===== src/rtl/track_collision_scheduler.sv =====
// track_collision_scheduler: sweeps every (car, segment) pair through one shared
// collision checker per frame and publishes per-car collision/off-track summaries.
module track_collision_scheduler #(
    parameter int NUM_CARS      = 2,
    parameter int NUM_SEGMENTS  = 8,
    parameter int SEG_IDX_WIDTH = 3,
    parameter int CAR_IDX_WIDTH = 1
) (
    input  logic                              i_clk,
    input  logic                              i_rst_n,
    input  logic                              i_start,
    input  logic [SEG_IDX_WIDTH:0]            i_seg_count,
    output logic                              o_issue_valid,
    output logic [CAR_IDX_WIDTH-1:0]          o_car_sel,
    output logic [SEG_IDX_WIDTH-1:0]          o_seg_idx,
    input  logic                              i_chk_in_region,
    input  logic                              i_chk_collision,
    output logic                              o_busy,
    output logic                              o_done,
    output logic [NUM_CARS-1:0]               o_collision,
    output logic [NUM_CARS*SEG_IDX_WIDTH-1:0] o_hit_seg,
    output logic [NUM_CARS-1:0]               o_off_track
);
    typedef enum logic [1:0] {IDLE, SCAN, DRAIN, DONE} state_t;
    state_t state, state_nxt;
    logic [SEG_IDX_WIDTH:0] s_cnt, s_clamp;
    logic [CAR_IDX_WIDTH-1:0] car, d_car;
    logic [SEG_IDX_WIDTH-1:0] seg, d_seg;
    logic d_valid, accept, last_seg, last_issue;
    logic [NUM_CARS-1:0] region_any, collided, region_nxt, collided_nxt;
    logic [NUM_CARS*SEG_IDX_WIDTH-1:0] hit, hit_nxt;

    assign s_clamp = i_seg_count > (SEG_IDX_WIDTH+1)'(NUM_SEGMENTS) ? (SEG_IDX_WIDTH+1)'(NUM_SEGMENTS) : i_seg_count;
    assign accept = state == IDLE && i_start;
    assign last_seg = {1'b0, seg} == s_cnt - (SEG_IDX_WIDTH+1)'(1);
    assign last_issue = last_seg && car == CAR_IDX_WIDTH'(NUM_CARS - 1);
    assign o_issue_valid = state == SCAN;
    assign o_busy = state == SCAN || state == DRAIN;
    assign o_done = state == DONE;
    assign o_car_sel = car;
    assign o_seg_idx = seg;

    always_comb begin
        state_nxt = state == IDLE  ? (accept ? (s_clamp == '0 ? DONE : SCAN) : IDLE) :
                    state == SCAN  ? (last_issue ? DRAIN : SCAN) :
                    state == DRAIN ? DONE : IDLE;
    end

    // Segments are scanned in ascending order, so the first collision seen is the lowest index.
    always_comb begin
        region_nxt   = region_any;
        collided_nxt = collided;
        hit_nxt      = hit;
        if (accept) begin
            region_nxt   = '0;
            collided_nxt = '0;
            hit_nxt      = '0;
        end else if (d_valid) begin
            for (int c = 0; c < NUM_CARS; c++) begin
                if (d_car == CAR_IDX_WIDTH'(c)) begin
                    region_nxt[c] = region_any[c] | i_chk_in_region;
                    if (i_chk_collision && !collided[c]) begin
                        collided_nxt[c] = 1'b1;
                        hit_nxt[c*SEG_IDX_WIDTH +: SEG_IDX_WIDTH] = d_seg;
                    end
                end
            end
        end
    end

    always_ff @(posedge i_clk) begin
        if (!i_rst_n) begin
            state       <= IDLE;
            s_cnt       <= '0;
            car         <= '0;
            seg         <= '0;
            d_valid     <= 1'b0;
            d_car       <= '0;
            d_seg       <= '0;
            region_any  <= '0;
            collided    <= '0;
            hit         <= '0;
            o_collision <= '0;
            o_hit_seg   <= '0;
            o_off_track <= '0;
        end else begin
            state      <= state_nxt;
            d_valid    <= state == SCAN;
            d_car      <= car;
            d_seg      <= seg;
            region_any <= region_nxt;
            collided   <= collided_nxt;
            hit        <= hit_nxt;
            if (accept) begin
                s_cnt <= s_clamp;
                car   <= '0;
                seg   <= '0;
            end else if (state == SCAN) begin
                seg <= last_seg ? '0 : seg + 1'b1;
                car <= last_issue ? '0 : last_seg ? car + 1'b1 : car;
            end
            if (state_nxt == DONE) begin
                o_collision <= collided_nxt;
                o_hit_seg   <= hit_nxt;
                o_off_track <= ~region_nxt;
            end
        end
    end
endmodule


===== config.mk =====
export PLATFORM = asap7
export DESIGN_NAME = track_collision_scheduler
export DESIGN_NICKNAME = d
export VERILOG_FILES = /design/src/rtl/track_collision_scheduler.sv
export SDC_FILE = /design/constraint.sdc
export NUM_CORES = 1
export LEC_CHECK = 0
export BUFFER_PORTS_ARGS = -buffer_cell BUFx2_ASAP7_75t_R
export CAP_MARGIN = 0
export CORE_UTILIZATION = 63
export CORNER = WC
export CTS_BUF_LIST = BUFx8_ASAP7_75t_R
export CTS_CLUSTER_DIAMETER = 30
export DETAILED_ROUTE_END_ITERATION = 12
export PLACE_DENSITY = 0.88
export RECOVER_POWER = 25
export SLEW_MARGIN = 0
export SYNTH_ARGS = -nofsm -noshare
export SYNTH_HDL_FRONTEND = slang
export SYNTH_SLANG_ARGS = --single-unit

===== constraint.sdc =====
# times in ps, capacitances in fF
create_clock -name i_clk -period 1000 [get_ports i_clk]
set_input_delay 200 -clock i_clk [delete_from_list [all_inputs] [get_ports i_clk]]
set_output_delay 200 -clock i_clk [all_outputs]
set_load 5 [all_outputs]

==> flow_summary.toml <==
[status]
status = "complete, no violations"

[critical_path]
r2r_cells = 5
cpPeakStageDelay_ps = 118
crit_family = "flip-flops"
crit_arrival_ps = 365
cp-end-kind = "primary output"
ff2ff_setup_slack_ps = 594
cp.buffers_inverters = 2
crit_type = "reg2out"
start_kind = "flip-flop"
rr_endpoint = "o_hit_seg[5]"
worstPathCellList = "INVx1, NAND2x2, NAND2x1, BUFx2"
crit_fanout = 10
worst_ep_required_time_ps = 800
reg2reg_from = "state[1]"
slowest_stage = "DFFHQNx1"

[timing]
tightest_slew_ps = 252
skew_ps = 3.57
period_minus_slack_ps = 565
relSlewSlack = 0.212
min_period_over_period = 0.565
fmax_ghz = 1.77
setup_viol = 0
rsz0062_at_grt = "false"
finalHoldViolations = 0
fin_tns_setup_ps = 0
drv_slew = 0

[finish]
nNetsFinal = 216
antenna_cells = 0
multi_input_area_sq_um = 11.4
layout_commonest_cell = "DFFHQNx1"
final.fill_count = 181
ff_latch_area_sq_um = 10.2
mostFrequentLayoutCells = "35 x DFFHQNx1, 27 x INVx1, 25 x BUFx2, 16 x NOR2x1, 15 x AND2x2"
drive_above_1_share = 0.370
area_growth_pct = 14.9

[grt]
grt_max_degree = 22
grt_pass1_vias = 1552
grtUsageTotal = 0.0825
grt_pass1_wl_um = 688
gr-total-overflow = 0

[drt]
wl_per_cell_um = 1.62
viasPerCell = 6.24
routed_wl_um = 407
wl_m2_um = 144
dr.pass1.iters = 3
route.detailed.drc = 0
drt-initial-drc-count = 13
num_vias = 1572
antenna_left = 0
wl_m3_um = 213
wl_m4_um = 29

[clock_tree]
cts_resized = 0
cts_setup_buffers = 0
cts_tree = "done"
cts_buffers = 5
clkTransAtPathRegs_ps = 22
cts_hold_buf = 0
cts_root_buf = "BUFx8"
worstSkewPairLatency_ps = 67
htree_levels = 2
clockBufferDepth = 2
cts.sinks = 35

[floorplan]
start_util = 0.654
dieArea_sq_um = 66.2
die_w_um = 8.14
rows = 22
die_y_um = 8.14
core_area_sq_um = 36.2
io_pins = 26

[pwr]
pwr-share-clk = 0.395
p_int_mw = 0.0533
powerDensity_nw_per_um2 = 2580
sw_frac_of_total = 0.236
p_sw_mw = 0.0166
p_total_mw = 0.0702
power_frac_comb = 0.110
p_leak_nw = 360
ir_worst_vdd_v = 0.000955
p_seq_frac = 0.495

[run]
cap_violations = 0

[min_path]
hp-start = "collided[0]"
min_path_type = "reg2reg"
holdPathStages = 1
whs_endpoint = "collided[0]"

[synthesis]
synthFlopType = "DFFHQNx1"
syn_nets = 194
ys_seq_area_frac = 0.430
synth_cells = 185
synth_warnings = 1
synthesis.area_sq_um = 23.7
synthArstFlopShare = 0
ys_ff_latch = 35
synth.avg_cell_area_sq_um = 0.128
synth_cell_types = 28

[placement]
dp_hpwl_um = 312
gp_congestion = 0.521
port_buffers = 25
power groups by stage:
| stage | registers (mW) | logic, mW | clock network, mW |
|---|---|---|---|
| 5_1_grt | 0.0348 | 0.00800 | 0.0290 |
| 3_3_place_gp | 0.0358 | 0.00753 | 0 |
| 2_1_floorplan | 0.0357 | 0.00660 | 0 |
| 3_5_place_dp | 0.0358 | 0.00766 | 0 |
| 6_report | 0.0347 | 0.00774 | 0.0277 |
| 4_1_cts | 0.0347 | 0.00770 | 0.0279 |
synthesized netlist by cell type (4+ instances only):
cell	n	share of area
NAND2x1	4	0.015
INVx1	27	0.050
DFFHQNx1	35	0.43
OR4x1	6	0.026
OR2x2	5	0.018
AO21x1	8	0.030
NOR2x1	16	0.059
AND2x2	15	0.055
AND3x1	9	0.033
OA211x2	4	0.020
AOI21x1	5	0.025
OR3x1	11	0.041
BUFx2	8	0.025
OA21x2	8	0.034
cells by family (layout without fill, tap and decap cells):
kind of cell,count (synthesis),in the layout,share of synthesized area
AO/OA/AOI/OAI,33,33,0.156
buffers and inverters,39,62,0.0891
XOR/XNOR,4,4,0.0270
AND/OR/NAND/NOR,74,74,0.298
flip-flops,35,35,0.430
registers in the layout, summed over array words and instances, names as in the netlist:
name,flops
o_off_track,2
state,2
region_any,2
d_seg,3
d_car,1
hit,6
o_car_sel,1
o_collision,2
s_cnt,4
o_seg_idx,3
o_hit_seg,6
collided,2
d_valid,1
worst max-delay path by stage:
| stage | startpoint | to | slack, ps | cells past startpoint |
|---|---|---|---|---|
| after floorplan | state[1] | o_busy | 548 | 3 |
| after global placement | i_rst_n | o_car_sel | 512 | 5 |
| after detailed placement | i_rst_n | o_seg_idx[1] | 503 | 4 |
| after CTS | state[1] | o_busy | 436 | 4 |
| after global routing | state[1] | o_busy | 421 | 4 |
| final | state[1] | o_busy | 435 | 4 |
layer usage:
| metal | global-route usage | part of all wire |
|---|---|---|
| M5 | 0.0370 | 0.047 |
| M4 | 0.0378 | 0.071 |
| M6 | 0 | 0 |
| M7 | 0 | 0 |
| M3 | 0.176 | 0.52 |
| M2 | 0.152 | 0.35 |
final cells by class:
type	count	share of cell area
multi-input combinational	111	0.418
clock buffer	6	0.0385
tap	44	0.0471
inverter	29	0.0498
timing repair buffer	25	0.0669
sequential	35	0.375
clock inverter	2	0.00482
through the flow:
step / instance area [sq um] / std cells / hold WS [ps] / util / setup WS, ps
after global placement: 26.1 / 244 / 95.4 / 0.719 / 512
after CTS: 27.3 / 252 / 99.3 / 0.752 / 436
after global routing: 27.3 / 252 / 102 / 0.752 / 421
final: 27.3 / 252 / 99.1 / 0.752 / 435
after detailed placement: 26.1 / 244 / 97.3 / 0.719 / 503
after floorplan: 23.7 / 185 / 90.7 / - / 548
(Power assumes the default switching activity.)
